[src/rtl/bus_cycle_ctrl.sv]
// 8085-style bus cycle controller: sequences T1-T2-[TW]-T3 machine cycles on the
// multiplexed AD bus, drives the strobes/status and grants HOLD between cycles.
module bus_cycle_ctrl #(
    parameter int unsigned MAX_WAIT   = 0,
    parameter logic [7:0]  NOP_OPCODE = 8'h00
) (
    input  logic        phi1,
    input  logic        resetn,
    input  logic        cyc_req,
    input  logic [2:0]  cyc_type,
    input  logic [15:0] cyc_addr,
    input  logic [7:0]  cyc_wdata,
    output logic        cyc_ack,
    output logic        cyc_done,
    output logic        bus_err,
    output logic [7:0]  rdata,
    output logic [7:0]  next_instruction,
    output logic [7:0]  a_hi,
    output logic [7:0]  ad_out,
    output logic        ad_oe,
    input  logic [7:0]  ad_in,
    output logic        ALE,
    output logic        RDn,
    output logic        WRn,
    output logic        INTAn,
    output logic        IOMn,
    output logic        S1,
    output logic        S0,
    input  logic        READY,
    input  logic        HOLD,
    output logic        HLDA
);

    localparam int unsigned    WCW      = (MAX_WAIT > 0) ? $clog2(MAX_WAIT + 1) : 1;
    localparam logic [WCW-1:0] WAIT_LIM = WCW'(MAX_WAIT);

    localparam logic [2:0] CY_OPF = 3'd0;
    localparam logic [2:0] CY_MR  = 3'd1;
    localparam logic [2:0] CY_MW  = 3'd2;
    localparam logic [2:0] CY_IOR = 3'd3;
    localparam logic [2:0] CY_IOW = 3'd4;
    localparam logic [2:0] CY_INA = 3'd5;

    typedef enum logic [2:0] {
        ST_IDLE  = 3'd0,
        ST_T1    = 3'd1,
        ST_T2    = 3'd2,
        ST_TW    = 3'd3,
        ST_T3    = 3'd4,
        ST_THOLD = 3'd5
    } state_t;

    function automatic logic [2:0] status_of(input logic [2:0] t);
        logic [2:0] s;
        case (t)
            CY_OPF:  s = 3'b011;
            CY_MR:   s = 3'b010;
            CY_MW:   s = 3'b001;
            CY_IOR:  s = 3'b110;
            CY_IOW:  s = 3'b101;
            CY_INA:  s = 3'b111;
            default: s = 3'b010;
        endcase
        return s;
    endfunction

    // Illegal codes run as memory reads so the bus never sees an undefined status.
    function automatic logic [2:0] legal_type(input logic [2:0] t);
        return (t > CY_INA) ? CY_MR : t;
    endfunction

    function automatic logic is_write(input logic [2:0] t);
        return (t == CY_MW) || (t == CY_IOW);
    endfunction

    state_t         state_r, state_s;
    logic [2:0]     type_r, type_s;
    logic [15:0]    addr_r, addr_s;
    logic [7:0]     wdata_r, wdata_s;
    logic [WCW-1:0] wait_r, wait_s;
    logic           err_s;
    logic           ack_s, done_s, berr_s, hlda_s;
    logic           ale_s, rdn_s, wrn_s, intan_s, ad_oe_s;
    logic [7:0]     rdata_s, ni_s, a_hi_s, ad_out_s;
    logic [2:0]     stat_s;

    // Next-state, cycle latching and next output values (outputs follow the next state).
    always_comb begin
        state_s  = state_r;
        type_s   = type_r;
        addr_s   = addr_r;
        wdata_s  = wdata_r;
        wait_s   = wait_r;
        err_s    = 1'b0;
        rdata_s  = rdata;
        ni_s     = next_instruction;
        ack_s    = 1'b0;
        done_s   = 1'b0;
        berr_s   = 1'b0;
        hlda_s   = 1'b0;
        ale_s    = 1'b0;
        rdn_s    = 1'b1;
        wrn_s    = 1'b1;
        intan_s  = 1'b1;
        ad_oe_s  = 1'b0;
        a_hi_s   = a_hi;
        ad_out_s = ad_out;
        stat_s   = {IOMn, S1, S0};

        case (state_r)
            ST_IDLE, ST_T3: begin
                if (state_r == ST_T3 && !is_write(type_r)) begin
                    rdata_s = ad_in;
                    if (type_r == CY_OPF) begin
                        ni_s = ad_in;
                    end else begin
                        ni_s = next_instruction;
                    end
                end else begin
                    rdata_s = rdata;
                end
                if (HOLD) begin
                    state_s = ST_THOLD;
                end else if (cyc_req) begin
                    state_s = ST_T1;
                    type_s  = legal_type(cyc_type);
                    addr_s  = cyc_addr;
                    wdata_s = cyc_wdata;
                    wait_s  = '0;
                end else begin
                    state_s = ST_IDLE;
                end
            end
            ST_T1: state_s = ST_T2;
            ST_T2, ST_TW: begin
                if (READY) begin
                    state_s = ST_T3;
                end else if ((MAX_WAIT != 0) && (wait_r == WAIT_LIM)) begin
                    state_s = ST_T3;
                    err_s   = 1'b1;
                end else begin
                    state_s = ST_TW;
                    if (wait_r != {WCW{1'b1}}) begin
                        wait_s = wait_r + WCW'(1);
                    end else begin
                        wait_s = wait_r;
                    end
                end
            end
            ST_THOLD: begin
                if (HOLD) begin
                    state_s = ST_THOLD;
                end else begin
                    state_s = ST_IDLE;
                end
            end
            default: state_s = ST_IDLE;
        endcase

        case (state_s)
            ST_T1: begin
                ale_s    = 1'b1;
                ad_oe_s  = 1'b1;
                ad_out_s = addr_s[7:0];
                a_hi_s   = addr_s[15:8];
                ack_s    = 1'b1;
                stat_s   = status_of(type_s);
            end
            ST_T2, ST_TW, ST_T3: begin
                if (is_write(type_s)) begin
                    wrn_s    = 1'b0;
                    ad_oe_s  = 1'b1;
                    ad_out_s = wdata_s;
                end else if (type_s == CY_INA) begin
                    intan_s = 1'b0;
                end else begin
                    rdn_s = 1'b0;
                end
                done_s = (state_s == ST_T3);
                berr_s = err_s;
            end
            ST_THOLD: begin
                hlda_s = 1'b1;
                stat_s = 3'b000;
            end
            ST_IDLE: stat_s = 3'b000;
            default: stat_s = 3'b000;
        endcase
    end

    // State, latched cycle parameters and all registered outputs.
    always_ff @(posedge phi1 or negedge resetn) begin
        if (!resetn) begin
            state_r          <= ST_IDLE;
            type_r           <= CY_OPF;
            addr_r           <= 16'h0000;
            wdata_r          <= 8'h00;
            wait_r           <= '0;
            cyc_ack          <= 1'b0;
            cyc_done         <= 1'b0;
            bus_err          <= 1'b0;
            HLDA             <= 1'b0;
            ALE              <= 1'b0;
            RDn              <= 1'b1;
            WRn              <= 1'b1;
            INTAn            <= 1'b1;
            ad_oe            <= 1'b0;
            a_hi             <= 8'h00;
            ad_out           <= 8'h00;
            {IOMn, S1, S0}   <= 3'b000;
            rdata            <= 8'h00;
            next_instruction <= NOP_OPCODE;
        end else begin
            state_r          <= state_s;
            type_r           <= type_s;
            addr_r           <= addr_s;
            wdata_r          <= wdata_s;
            wait_r           <= wait_s;
            cyc_ack          <= ack_s;
            cyc_done         <= done_s;
            bus_err          <= berr_s;
            HLDA             <= hlda_s;
            ALE              <= ale_s;
            RDn              <= rdn_s;
            WRn              <= wrn_s;
            INTAn            <= intan_s;
            ad_oe            <= ad_oe_s;
            a_hi             <= a_hi_s;
            ad_out           <= ad_out_s;
            {IOMn, S1, S0}   <= stat_s;
            rdata            <= rdata_s;
            next_instruction <= ni_s;
        end
    end

endmodule

[config.mk]
export PLATFORM = asap7
export DESIGN_NAME = bus_cycle_ctrl
export DESIGN_NICKNAME = d
export VERILOG_FILES = /design/src/rtl/bus_cycle_ctrl.sv
export SDC_FILE = /design/constraint.sdc
export NUM_CORES = 1
export LEC_CHECK = 0
export BUFFER_PORTS_ARGS = -buffer_cell BUFx4_ASAP7_75t_R
export CAP_MARGIN = 20
export CORE_MARGIN = 1
export CORE_UTILIZATION = 47
export CORNER = TC
export CTS_CLUSTER_DIAMETER = 5
export DETAILED_ROUTE_END_ITERATION = 8
export GPL_TIMING_DRIVEN = 0
export PLACE_DENSITY = 0.76
export SYNTH_ARGS = -nofsm -noshare
export SYNTH_HDL_FRONTEND = slang
export SYNTH_SLANG_ARGS = --single-unit
[constraint.sdc]
# times in ps, capacitances in fF
create_clock -name phi1 -period 240 [get_ports phi1]
set_clock_uncertainty 5 [all_clocks]
set_input_delay 48 -clock phi1 [delete_from_list [all_inputs] [get_ports phi1]]
set_output_delay 48 -clock phi1 [all_outputs]
set_load 2 [all_outputs]
==> metrics list, run 1 <==
* Pin slew with the least headroom to its limit: 174 ps
* Synth Cell Area: 38.5 um^2
- Top flip-flop cell by instance count after synthesis: DFFASRHQNx1
- STA classifies the critical path endpoint as a flip-flop.
- Startpoint type of the worst setup path: flip-flop
* Count of unique library cells instantiated by Yosys: 28
- The flow ran to the end, but the final reports show violations.
* Share of synthesized flip-flops with an asynchronous set or reset: between 90% and 100%
- For this design, the sink count on the clock tree is 56.
- The detailed router finished its first iteration with roughly 70 violations.
- TritonCTS built the clock tree.
- Largest net degree at the start of global routing: 57
- Capture point of the worst path: ad_out[7]$_DFFE_PN0P_
- Total power: roughly 0.0013 W
* Peak fanout along the critical path: 5
- The critical path goes through BUFx3 -> XNOR2x2 -> OR4x1 -> BUFx3 -> AOI21x1 -> OA21x2.
- Commonest cells in the netlist: 56 x DFFASRHQNx1, 51 x INVx1, 25 x OA21x2, 22 x AO21x1, 17 x NAND2x1
* Number of warnings printed during yosys synthesis: 1
- The initialized floorplan defines 33 standard-cell rows.
* Arrival @ worst endpoint: just under 300 ps
- The congestion estimate from routability-driven global placement came to around 0.51.
- Area Growth Syn to Fin: 40.3%
- Buffer levels on the longest clock path: 2
- Dividing the detail-routed wire length by the instance count gives roughly 1.6 um.
- Final Max Tran Viols: 0
- Worst setup timing slack at the placement stage: -23.7 ps
* Smallest setup slack after layout: -11.7 ps
- The routed design could run at a clock period as short as ~250 ps.
- Reg2reg setup slack: -12 ps
* Family with the most delay on the worst path: flip-flops
* Fraction of post-synthesis cell area in the top cell type by area: between 50% and 60%
* Final Setup Violations: 23
* Vertical extent of the die: 11.1 um
* Max-cap violation count: 0
- Post-route DRC violation count: 0
* Unrepaired setup endpoints after global routing: yes
- First drt pass iteration count: 2
- Most numerous cell on the critical path: BUFx3
- Maximum VDD drop: approximately 7.4 mV
* Cell type with the highest aggregate area in the netlist: DFFASRHQNx1
- Fraction of layout cells with a size suffix above 1: between 40% and 50%
- Fin. Hold Viols: 5
- Origin of the critical flop-to-flop path: type_r[1]$_DFF_PN0_
- Port Buf Inserts: a little over 80
- Number of buffers and inverters on the critical path: 2
- Sum of net half-perimeters after detailed placement: about 600 um
- In this run the tightest slew margin relative to its limit is a little under half.
* Fin nets: between 400 and 500
* Mean number of vias per cell: around 5.7
- The critical path runs through a total of 6 cells.
- The die covers ~120 um^2.
* Via count of the first global-routing pass: between 2,000 and 3,000
- Crit-path max cell delay: between 60 and 70 ps
- The analysis attributes to cell leakage a power of between 40 and 50 nW.
- Grt ovf: 0
- The root buffer cell chosen for the clock tree is BUFx2.
* Area contributors post-synth: DFFASRHQNx1 55%, OA21x2 6.6%, INVx1 5.8%
- In this run, synthesis produced a sequential element count of 56.
* Library cell with the highest instance count after synthesis: DFFASRHQNx1
- For the worst-skew pair, the clock arrives at the later sink with an insertion delay of 58 ps.
- Clock buffers created by TritonCTS: 5
- Maximum achievable frequency: 3970 MHz
- Worst min path class: input pin to async pin
- Kind of critical path: flip-flop to flip-flop
* Endpoint of the most critical register-to-register path: ad_out[7]$_DFFE_PN0P_
- Area after detailed placement: around 51 um^2
- Required time reported for the critical path endpoint: 278 ps
- Die Wd: between 10 and 15 um
- 84 I/O pins were placed.
- Core area: around 80 um^2
- Synthesis produced a netlist whose cell count is around 260.
- The checks that failed: hold timing, setup timing.
- Global routing usage summed across all routing layers: a little under 8%
- After routing the design area is ~54 um^2.
- Number of nets with antenna violations after routing: 0
* First-pass GRT wire length: about 1300 um
- Final period utilization: 105%
- Path depth of the worst reg2reg path: 6
- Minimum hold slack: -6.84 ps
- For this configuration, the core starts out at a cell density of roughly 48%.
- Power density over the cells: 24,900 mW/mm^2
* CTS H-tree lvls: 2
- Register area share after synthesis: a little under three fifths
- Detailed-route wire length: 776 um
- Clock-pin slew was measured on the worst setup and hold paths at around 46 ps.
* # diodes: 0
- Worst setup path startpoint: type_r[1]$_DFF_PN0_
* Cell at the slowest stage of the critical path: DFFASRHQNx1
- Detailed routing inserted a total of approximately 2,800 vias.
* Post-Syn Area per Cell: 0.148 um^2
[state kept, by name (all words and copies together), names as in the netlist]
name,cells
rdata,8
a_hi,8
state_r,3
IOMn,1
cyc_done,1
next_instruction,8
S0,1
S1,1
RDn,1
ad_oe,1
ad_out,8
HLDA,1
wdata_r,8
WRn,1
INTAn,1
ALE,1
type_r,3
[final cells by class]
cell class / instances / area, um^2
buffer: 15 / 1.66
clock buffer: 8 / 0.685
fill: 440 / 26.3
inverter: 52 / 2.35
multi-input combinational: 134 / 13.6
sequential: 56 / 21.2
tap: 66 / 1.92
tie: 57 / 2.49
timing repair buffer: 99 / 10.1
[metrics by stage]
step	TNS [ps]	cells	hold slack (ps)	util (%)
2_1_floorplan	-59.2	316	16.3	-
3_5_place_dp	-715	464	64.2	64.0
4_1_cts	-90.9	482	2.18	66.3
5_1_grt	-313	487	0.367	67.3
6_report	-122	487	-6.84	67.3
3_3_place_gp	-572	464	63.6	64.0
[what timing repair did]
item                       in CTS  in global routing
gates cloned                    0                  2
setup buffers                  11                  3
setup endpoints to repair      48                 38
resized for setup              10                  8
hold buffers                    0                  1
hold endpoints to repair        0                  1
pin swaps                       6                 11
[cell families after synthesis]
group	Yosys count	share of synthesized area (%)
AND/OR/NAND/NOR	67	16.8
XOR/XNOR	2	0.832
other	2	0.227
flip-flops	56	55.1
AO/OA/AOI/OAI	65	17.4
buffers and inverters	69	9.72
[worst min path at each step]
stage / start / to / slack (ps) / cells past startpoint
CTS: READY / cyc_done$_DFF_PN0_ / 2 / 2
detailed placement: rdata[0]$_DFFE_PN0P_ / rdata[0]$_DFFE_PN0P_ / 64 / 2
global route: cyc_wdata[7] / wdata_r[7]$_DFF_PN0_ / 0.4 / 2
finish: resetn / state_r[1]$_DFF_PN0_ / -7 / 1
global placement: rdata[7]$_DFFE_PN0P_ / rdata[7]$_DFFE_PN0P_ / 64 / 2
floorplan: resetn / INTAn$_DFF_PN1_ / 16 / 0
[layer usage]
layer | part of all wire, % | wire [um] | track usage, % | vias to the layer above
M1 | - | - | - | 1084
M2 | 35 | 271 | 17.2 | 1500
M3 | 49 | 382 | 15.8 | 166
M4 | 10 | 79 | 2.79 | 49
M5 | 5.4 | 42 | 3.34 | 0
M6 | 0 | 0 | 0 | 0
M7 | 0 | 0 | 0 | -
[placed cells by master, fill, tap and decap left out]
master	netlist	routed
BUFx6f	2	6
XNOR2x2	1	1
NAND2x1	17	17
OR4x1	3	3
XOR2x2	1	1
BUFx2	12	16
OA21x2	25	25
INVx6	0	1
AND2x4	0	3
OR2x2	8	8
BUFx12f	0	2
OAI21x1	1	1
INVx1	51	51
OR3x1	2	2
AO32x1	3	3
AO211x2	1	1
DFFASRHQNx1	56	56
BUFx3	3	15
AND5x1	8	8
NAND2x2	1	1
BUFx4	0	82
AND5x2	1	1
AND2x2	14	11
AO21x1	22	22
AND3x1	2	2
NOR2x1	10	10
TIEHIx1	1	56
AOI21x1	10	10
TIELOx1	1	1
NOR2x2	1	1
BUFx8	0	1
OA211x2	3	3
[where the power goes]
| part | internal (W) | total (W) | switching (W) |
|---|---|---|---|
| logic | 0.000402 | 0.000709 | 0.000308 |
| clock network | 0.0000434 | 0.000123 | 0.0000797 |
| registers | 0.000441 | 0.000516 | 0.0000756 |
Note: power is estimated with default switching activity, not from simulation.
==> run 2, diff against run 1 <==
Settings changed: CORE_UTILIZATION 47 to 49, CTS_BUF_LIST from default to BUFx4_ASAP7_75t_R BUFx8_ASAP7_75t_R, PLACE_DENSITY 0.76 to 0.79, SETUP_SLACK_MARGIN from default to 30.0.
==> run 2 against run 1 <==
Compared with the run above:
- the flow still finishes with violations (hold timing, setup timing)
- worst hold slack improved by 4.3 ps
- first-iteration DRC count shrank 10%
- non-clock buffer count is 43 higher
- largest cell class unchanged
- highest routed layer unchanged
==> metrics list, run 2 (synthesis results as in run 1) <==
- Minimum clock period after layout: 245 ps
- The region available for standard cell placement spans approximately 76 um^2.
- For this block, the via count after detailed routing is 3,103.
- Origin of the critical flop-to-flop path: state_r[0]$_DFF_PN0_
- Peak fanout along the critical path: 7
- Clock buffers created by TritonCTS: 5
- The highest layer touched by signal routing is M5.
- Fin nets: 503
* Minimum hold slack: -2.49 ps
* Final Max Tran Viols: 0
* Clk pin slew, worst setup/hold paths: between 20 and 30 ps
- Detailed routing placed a total of between 80 and 90 um of wire on M4.
- The worst path uses 102% of the clock period.
- Clock Latency Late Sink: between 50 and 60 ps
* Fin. Hold Viols: 4
- Entering global routing, the biggest net connects 57 pins.
- Initial Util: approximately 50%
- Crit-path max cell delay: 78 ps
- Area Growth Syn to Fin: 56.9%
- The final reports fail on hold timing, setup timing.
* DRC marker count from the first detailed-route iteration: 61
- In this run the deepest clock path goes through 2 buffers.
* Smallest setup slack after layout: -5.16 ps
- Worst setup path startpoint: state_r[0]$_DFF_PN0_
* Cell at the slowest stage of the critical path: DFFASRHQNx1
* Part of the total power dissipated in sequential elements: roughly a third
- Final Setup Violations: 29
* Length of routed wiring on M2: 302 um
* Share of total power in combinational logic: 57.7%
- The floorplan step defined a die boundary enclosing about 120 um^2.
* # diodes: 0
- Fraction of layout cells with a size suffix above 1: between 50 and 60%
- Wires add up to approximately 850 um.
- Port Buf Inserts: 82
* Sink count of the clock tree: between 50 and 60
- Placer Congestion: between 0.5 and 0.6
* Net switching power: 0.000531 W
- Net switching is between 30% and 40% of the power.
- Top-Level Pins: 84
* DR WL/cell: roughly 1.6 um
- Maximum VDD drop: approximately 8.3 mV
* Maximum achievable frequency: 4080 MHz
- Worst slew margin relative to its limit: 50.0%
- TritonCTS built the clock tree.
* Via count of the first global-routing pass: 2,938
- Worst Setup End Kind: flip-flop
- Die Wd: about 11 um
- Pint: 0.00104 W
- After legalization and detailed placement, the total HPWL measured slightly below 600 um.
* Grt ovf: 0
* Critical path, cell by cell: NAND2x2 -> OR3x1 -> BUFx6f -> INVx6 -> BUFx4f -> AND2x4 -> AO21x1
* Global routing usage summed across all routing layers: under 10%
* M3 Wirelength: between 400 and 500 um
* CTS root buffer: BUFx4
- In the routed design, unresolved DRC markers number 0.
- Mean number of vias per cell: about 6
- At the pin with the least slew margin, the transition time is ~160 ps.
- Row Count: 32
* Number of nets with antenna violations after routing: 0
* Most frequent cells in the layout: 56 x DFFASRHQNx1, 56 x TIEHIx1, 51 x BUFx3, 50 x INVx1, 47 x BUFx4
- First drt pass iteration count: 3
- The run finished, with violations left.
* Number of placed cells counting well taps: 462
* First-pass GRT wire length: between 1000 and 1500 um
* Max-cap violation count: 0
- Required time reported for the critical path endpoint: 277 ps
* Worst min path class: input pin to async pin
* Clock network power share: about a tenth
* Post-route insts no fill: approximately 530
* LEAKAGE: ~53 nW
- STA classifies the critical path startpoint as a flip-flop.
* Power density over the cells: ~26,000 mW/mm^2
* Unrepaired setup endpoints after global routing: yes
- The clock tree synthesis step divided the H-tree into 2 levels.
* Arrival @ worst endpoint: 282 ps
- The floorplan step set the die height to around 11 um.
- Kind of critical path: flip-flop to flip-flop
run 2: cell count changes in the layout (fill, tap and decap cells not counted), moves of 8 or more:
| cell | change |
|---|---|
| NAND2x1 | -8 |
| BUFx4f | +42 |
| BUFx2 | -11 |
| BUFx6f | +10 |
| BUFx3 | +36 |
| BUFx4 | -35 |
| NAND2x2 | +8 |
run 2: power groups by stage:
stage | clock network (W) | logic [W] | registers (W)
2_1_floorplan | 0 | 0.000451 | 0.000528
3_3_place_gp | 0 | 0.000658 | 0.000538
3_5_place_dp | 0 | 0.000666 | 0.000541
4_1_cts | 0.000149 | 0.000858 | 0.000515
5_1_grt | 0.000157 | 0.000948 | 0.000523
6_report | 0.000149 | 0.000910 | 0.000517
run 2: final cells by class:
cell class	instances	area [um^2]
Clock buffer	8	0.889
Sequential cell	56	21.2
Fill cell	375	15.6
Multi-Input combinational cell	134	14.7
Tie cell	57	2.49
Tap cell	64	1.87
Inverter	52	2.36
Timing Repair Buffer	140	14.6
Buffer	17	2.35
run 2: timing repair:
action                                  in CTS  in global routing
cloned                                       3                  0
pin swaps                                   19                  7
endpoints found under the hold margin        0                  0
setup buffers                               42                 13
endpoints found under the setup margin      87                 94
gates resized for setup                     54                 10
hold buffers                                 0                  0
run 2: worst paths after layout:
check | endpoint | slack, ps | cells past startpoint
max in group asynchronous | RDn$_DFF_PN1_ | 145 | 1
setup reg to reg | a_hi[7]$_DFFE_PN0P_ | -5 | 7
setup / recovery | a_hi[7]$_DFFE_PN0P_ | -5 | 7
hold reg to reg | a_hi[6]$_DFFE_PN0P_ | 65 | 2
min in group phi1 | cyc_done$_DFF_PN0_ | 5 | 2
hold / removal | wdata_r[3]$_DFF_PN0_ | -2 | 1
run 2: metal layers:
| layer | up-vias | GRT usage, % |
|---|---|---|
| M2 | 1685 | 19.5 |
| M3 | 206 | 17.9 |
| M1 | 1170 | - |
| M5 | 0 | 3.23 |
| M4 | 42 | 2.74 |
| M7 | - | 0 |
| M6 | 0 | 0 |
run 2: per-stage QoR:
stage          total power [W]  instance area, um^2  setup TNS, ps  setup WS [ps]  utilization [%]
5_1_grt                0.00163                 60.5           -290          -12.4             79.5
4_1_cts                0.00152                 59.1          -17.0          -2.01             77.7
3_5_place_dp           0.00121                 52.7           -528          -21.5             69.3
6_report               0.00158                 60.5          -93.7          -5.16             79.5
3_3_place_gp           0.00120                 52.7           -457          -20.0             69.3
2_1_floorplan         0.000979                 42.5          -74.4          -7.03                -
run 2: critical path, delay by kind of cell, from the launching register on:
kind | cells | cell delay (ps)
AOI/OAI and AO/OA | 1 | 14
and+or+nand+nor | 3 | 68
DFF | 1 | 78
buffers and inverters | 3 | 60
==> run 3, diff against run 2 <==
--- a/config.mk
+++ b/config.mk
@@ -15,2 +15,3 @@
 export DETAILED_ROUTE_END_ITERATION = 8
+export GPL_ROUTABILITY_DRIVEN = 0
 export GPL_TIMING_DRIVEN = 0
==> constraint.sdc (replaced) <==
# times in ps, capacitances in fF
create_clock -name phi1 -period 240 [get_ports phi1]
set_clock_uncertainty 5 [all_clocks]
set_input_delay 0 -clock phi1 [delete_from_list [all_inputs] [get_ports phi1]]
set_output_delay 0 -clock phi1 [all_outputs]
set_load 2 [all_outputs]
==> run 3 against run 2 <==
Compared with the run above:
- the run ends with setup timing unresolved
- register-to-register slack about the same
- sequential power increased by 2%
- sequential share of layout area decreased by 1.6 points
- via count increased by 7.6%
- cell count increased by 11%
- worst hold slack improved by 5.8 ps
- critical path depth decreased by 1
- total power decreased by 7.4%
- setup slack got worse by 0.33 ps
- clock-buffer cell count unchanged
- global-route usage increased by 1.1 points
- flip-flop and latch count unchanged
==> metrics list, run 3 (synthesis results as in run 1) <==
- Run status: finished, violations left
- The final reports fail on setup timing.
- Most frequent cells in the layout: 99 x BUFx2, 90 x BUFx4, 56 x DFFASRHQNx1, 56 x TIEHIx1, 51 x INVx1
* First-pass GRT wire length: ~1500 um
- Final Max Tran Viols: 0
- Detailed placement finished with a half-perimeter wire length of around 580 um.
- The detail route stage leaves a number of antenna-violating nets equal to 0.
- The die covers 118 um^2.
* Buffer levels on the longest clock path: 2
* Required time reported for the critical path endpoint: roughly 290 ps
- Along the worst path, the maximum fanout reaches 7.
* Max-cap violation count: 0
- After the first detailed-routing iteration, the DRC count stood at around 70.
- Setup violations remaining at the end of the flow were counted as 30.
* Worst Setup End Kind: flip-flop
- Arrival @ worst endpoint: about 290 ps
- DR WL/cell: 1.59 um
* Power density over the cells: around 23,000 mW/mm^2
* First drt pass iteration count: 4
* CTS H-tree lvls: 2
- LEAKAGE: approximately 54 nW
- Port Buf Inserts: 82
- Core area: between 70 and 80 um^2
* Final core utilization: a little over four fifths
- Leaving out fill and tap cells, the most frequent cell in the layout is BUFx2.
- Clock tree synthesis inserted a total of 5 buffers.
- Clock Latency Late Sink: about 59 ps
- Entering global routing, the biggest net connects 57 pins.
* Via count of the first global-routing pass: 3,344
* Pin slew with the least headroom to its limit: between 200 and 250 ps
* Startpoint type of the worst setup path: flip-flop
- Final period utilization: 102%
* Initial Util: 50.7%
- Counting every sink on the clock net gives 56.
- The finished cells cover about 63 um^2.
* Post-route DRC violation count: 0
* Area after detailed placement: 52.7 um^2
* Maximum achievable frequency: 4070 MHz
- Clock tree from TritonCTS: done
- The tightest min-delay check is of the input pin to flip-flop type.
- Summed over all layers, the global routing overflow is 0.
- Minimum hold slack: between 3 and 4 ps
- Clk pin slew, worst setup/hold paths: roughly 29 ps
- 84 I/O pins were placed.
- Setup repair after global routing could not meet its margin everywhere.
* Fin nets: 561
- In this run the core area contains 32 standard-cell rows.
- Fraction of layout cells with a size suffix above 1: between 50% and 60%
- Using the TritonRoute via totals, the vias-per-cell ratio works out to about 5.7.
- Summed over all layers, the routed wires come to between 900 and 1000 um.
- Once routing completed, OpenROAD measured the worst setup slack at -5.50 ps.
* Global routing usage summed across all routing layers: roughly 10%
* Kind of critical path: flip-flop to flip-flop
- IR analysis of the VDD net gives a maximum drop of around 7.4 mV.
* Fin. Hold Viols: 0
* Total power: approximately 0.0015 W
- The die is 10.9 um tall.
* Minimum clock period after layout: about 250 ps
- Worst slew margin relative to its limit: between 20% and 30%
* CTS root buffer: BUFx4
- Die Wd: 10.9 um
- For this block, the via count after detailed routing is about 3,300.
- The number of antenna diodes in the final layout is 0.
- Compared with the post-synthesis result, the final layout area differs by 64.3%.
## run 3: cell types whose count changed in the layout (fill, tap and decap cells not counted), sizes merged
| cell | change |
|---|---|
| BUF | +58 |
## run 3: layout make-up
| type | instances | area (um^2) |
|---|---|---|
| clock buffer | 8 | 0.889 |
| timing repair buffer | 198 | 17.6 |
| multi-input combinational | 134 | 14.6 |
| tie | 57 | 2.49 |
| buffer | 17 | 2.35 |
| tap | 64 | 1.87 |
| fill | 315 | 12.7 |
| sequential | 56 | 21.2 |
| inverter | 52 | 2.35 |
## run 3: per-stage QoR
| step | std cells | setup slack [ps] | TNS, ps |
|---|---|---|---|
| finish | 586 | -5.50 | -80.6 |
| global route | 586 | -10.0 | -231 |
| CTS | 584 | -2.01 | -19.8 |
| detailed placement | 462 | -21.5 | -528 |
| global placement | 462 | -20.0 | -457 |
| floorplan | 316 | -7.03 | -74.4 |
## run 3: metal layers
metal | global-route usage (%) | share of wire [%] | vias up | wire length, um
M7 | 0 | 0 | - | 0
M6 | 0 | 0 | 0 | 0
M5 | 3.02 | 3.9 | 0 | 36
M4 | 3.11 | 9.2 | 45 | 86
M3 | 21.8 | 53 | 219 | 491
M2 | 20.6 | 34 | 1790 | 318
M1 | - | - | 1286 | -
## run 3: where the power goes
part / internal (W) / total [W] / switching [W] / leakage, nW
clock network: 0.0000666 / 0.000148 / 0.0000813 / 1.07
logic: 0.000451 / 0.000784 / 0.000333 / 43.1
registers: 0.000443 / 0.000527 / 0.0000841 / 9.89
total: 0.000960 / 0.00146 / 0.000499 / 54.1
## run 3: worst paths after layout
| check | slack (ps) | endpoint | from | cells after the start |
|---|---|---|---|---|
| worst max-delay path | -5 | RDn$_DFF_PN1_ | state_r[0]$_DFF_PN0_ | 6 |
| worst min-delay path | 3 | type_r[1]$_DFF_PN0_ | cyc_type[1] | 4 |
| worst max register to register | -5 | RDn$_DFF_PN1_ | state_r[0]$_DFF_PN0_ | 6 |
| worst min register to register | 64 | a_hi[1]$_DFFE_PN0P_ | a_hi[1]$_DFFE_PN0P_ | 2 |
| max in group asynchronous | 107 | RDn$_DFF_PN1_ | resetn | 3 |
| min in group asynchronous | 18 | wdata_r[3]$_DFF_PN0_ | resetn | 3 |
## run 3: worst max-delay path: stages (launching register included)
cell and delay, ps:
DFFASRHQNx1 77, NAND2x2 24, OR3x1 22, BUFx6f 23, INVx6 12, OA211x2 36, OR4x1 38
## run 3: timing repair
item,4_1_cts,5_1_grt
gates cloned,3,0
resized for setup,13,2
pin swaps,15,9
hold endpoints to repair,107,0
hold buffers,94,0
setup buffers,17,2
endpoints found under the setup margin,50,51
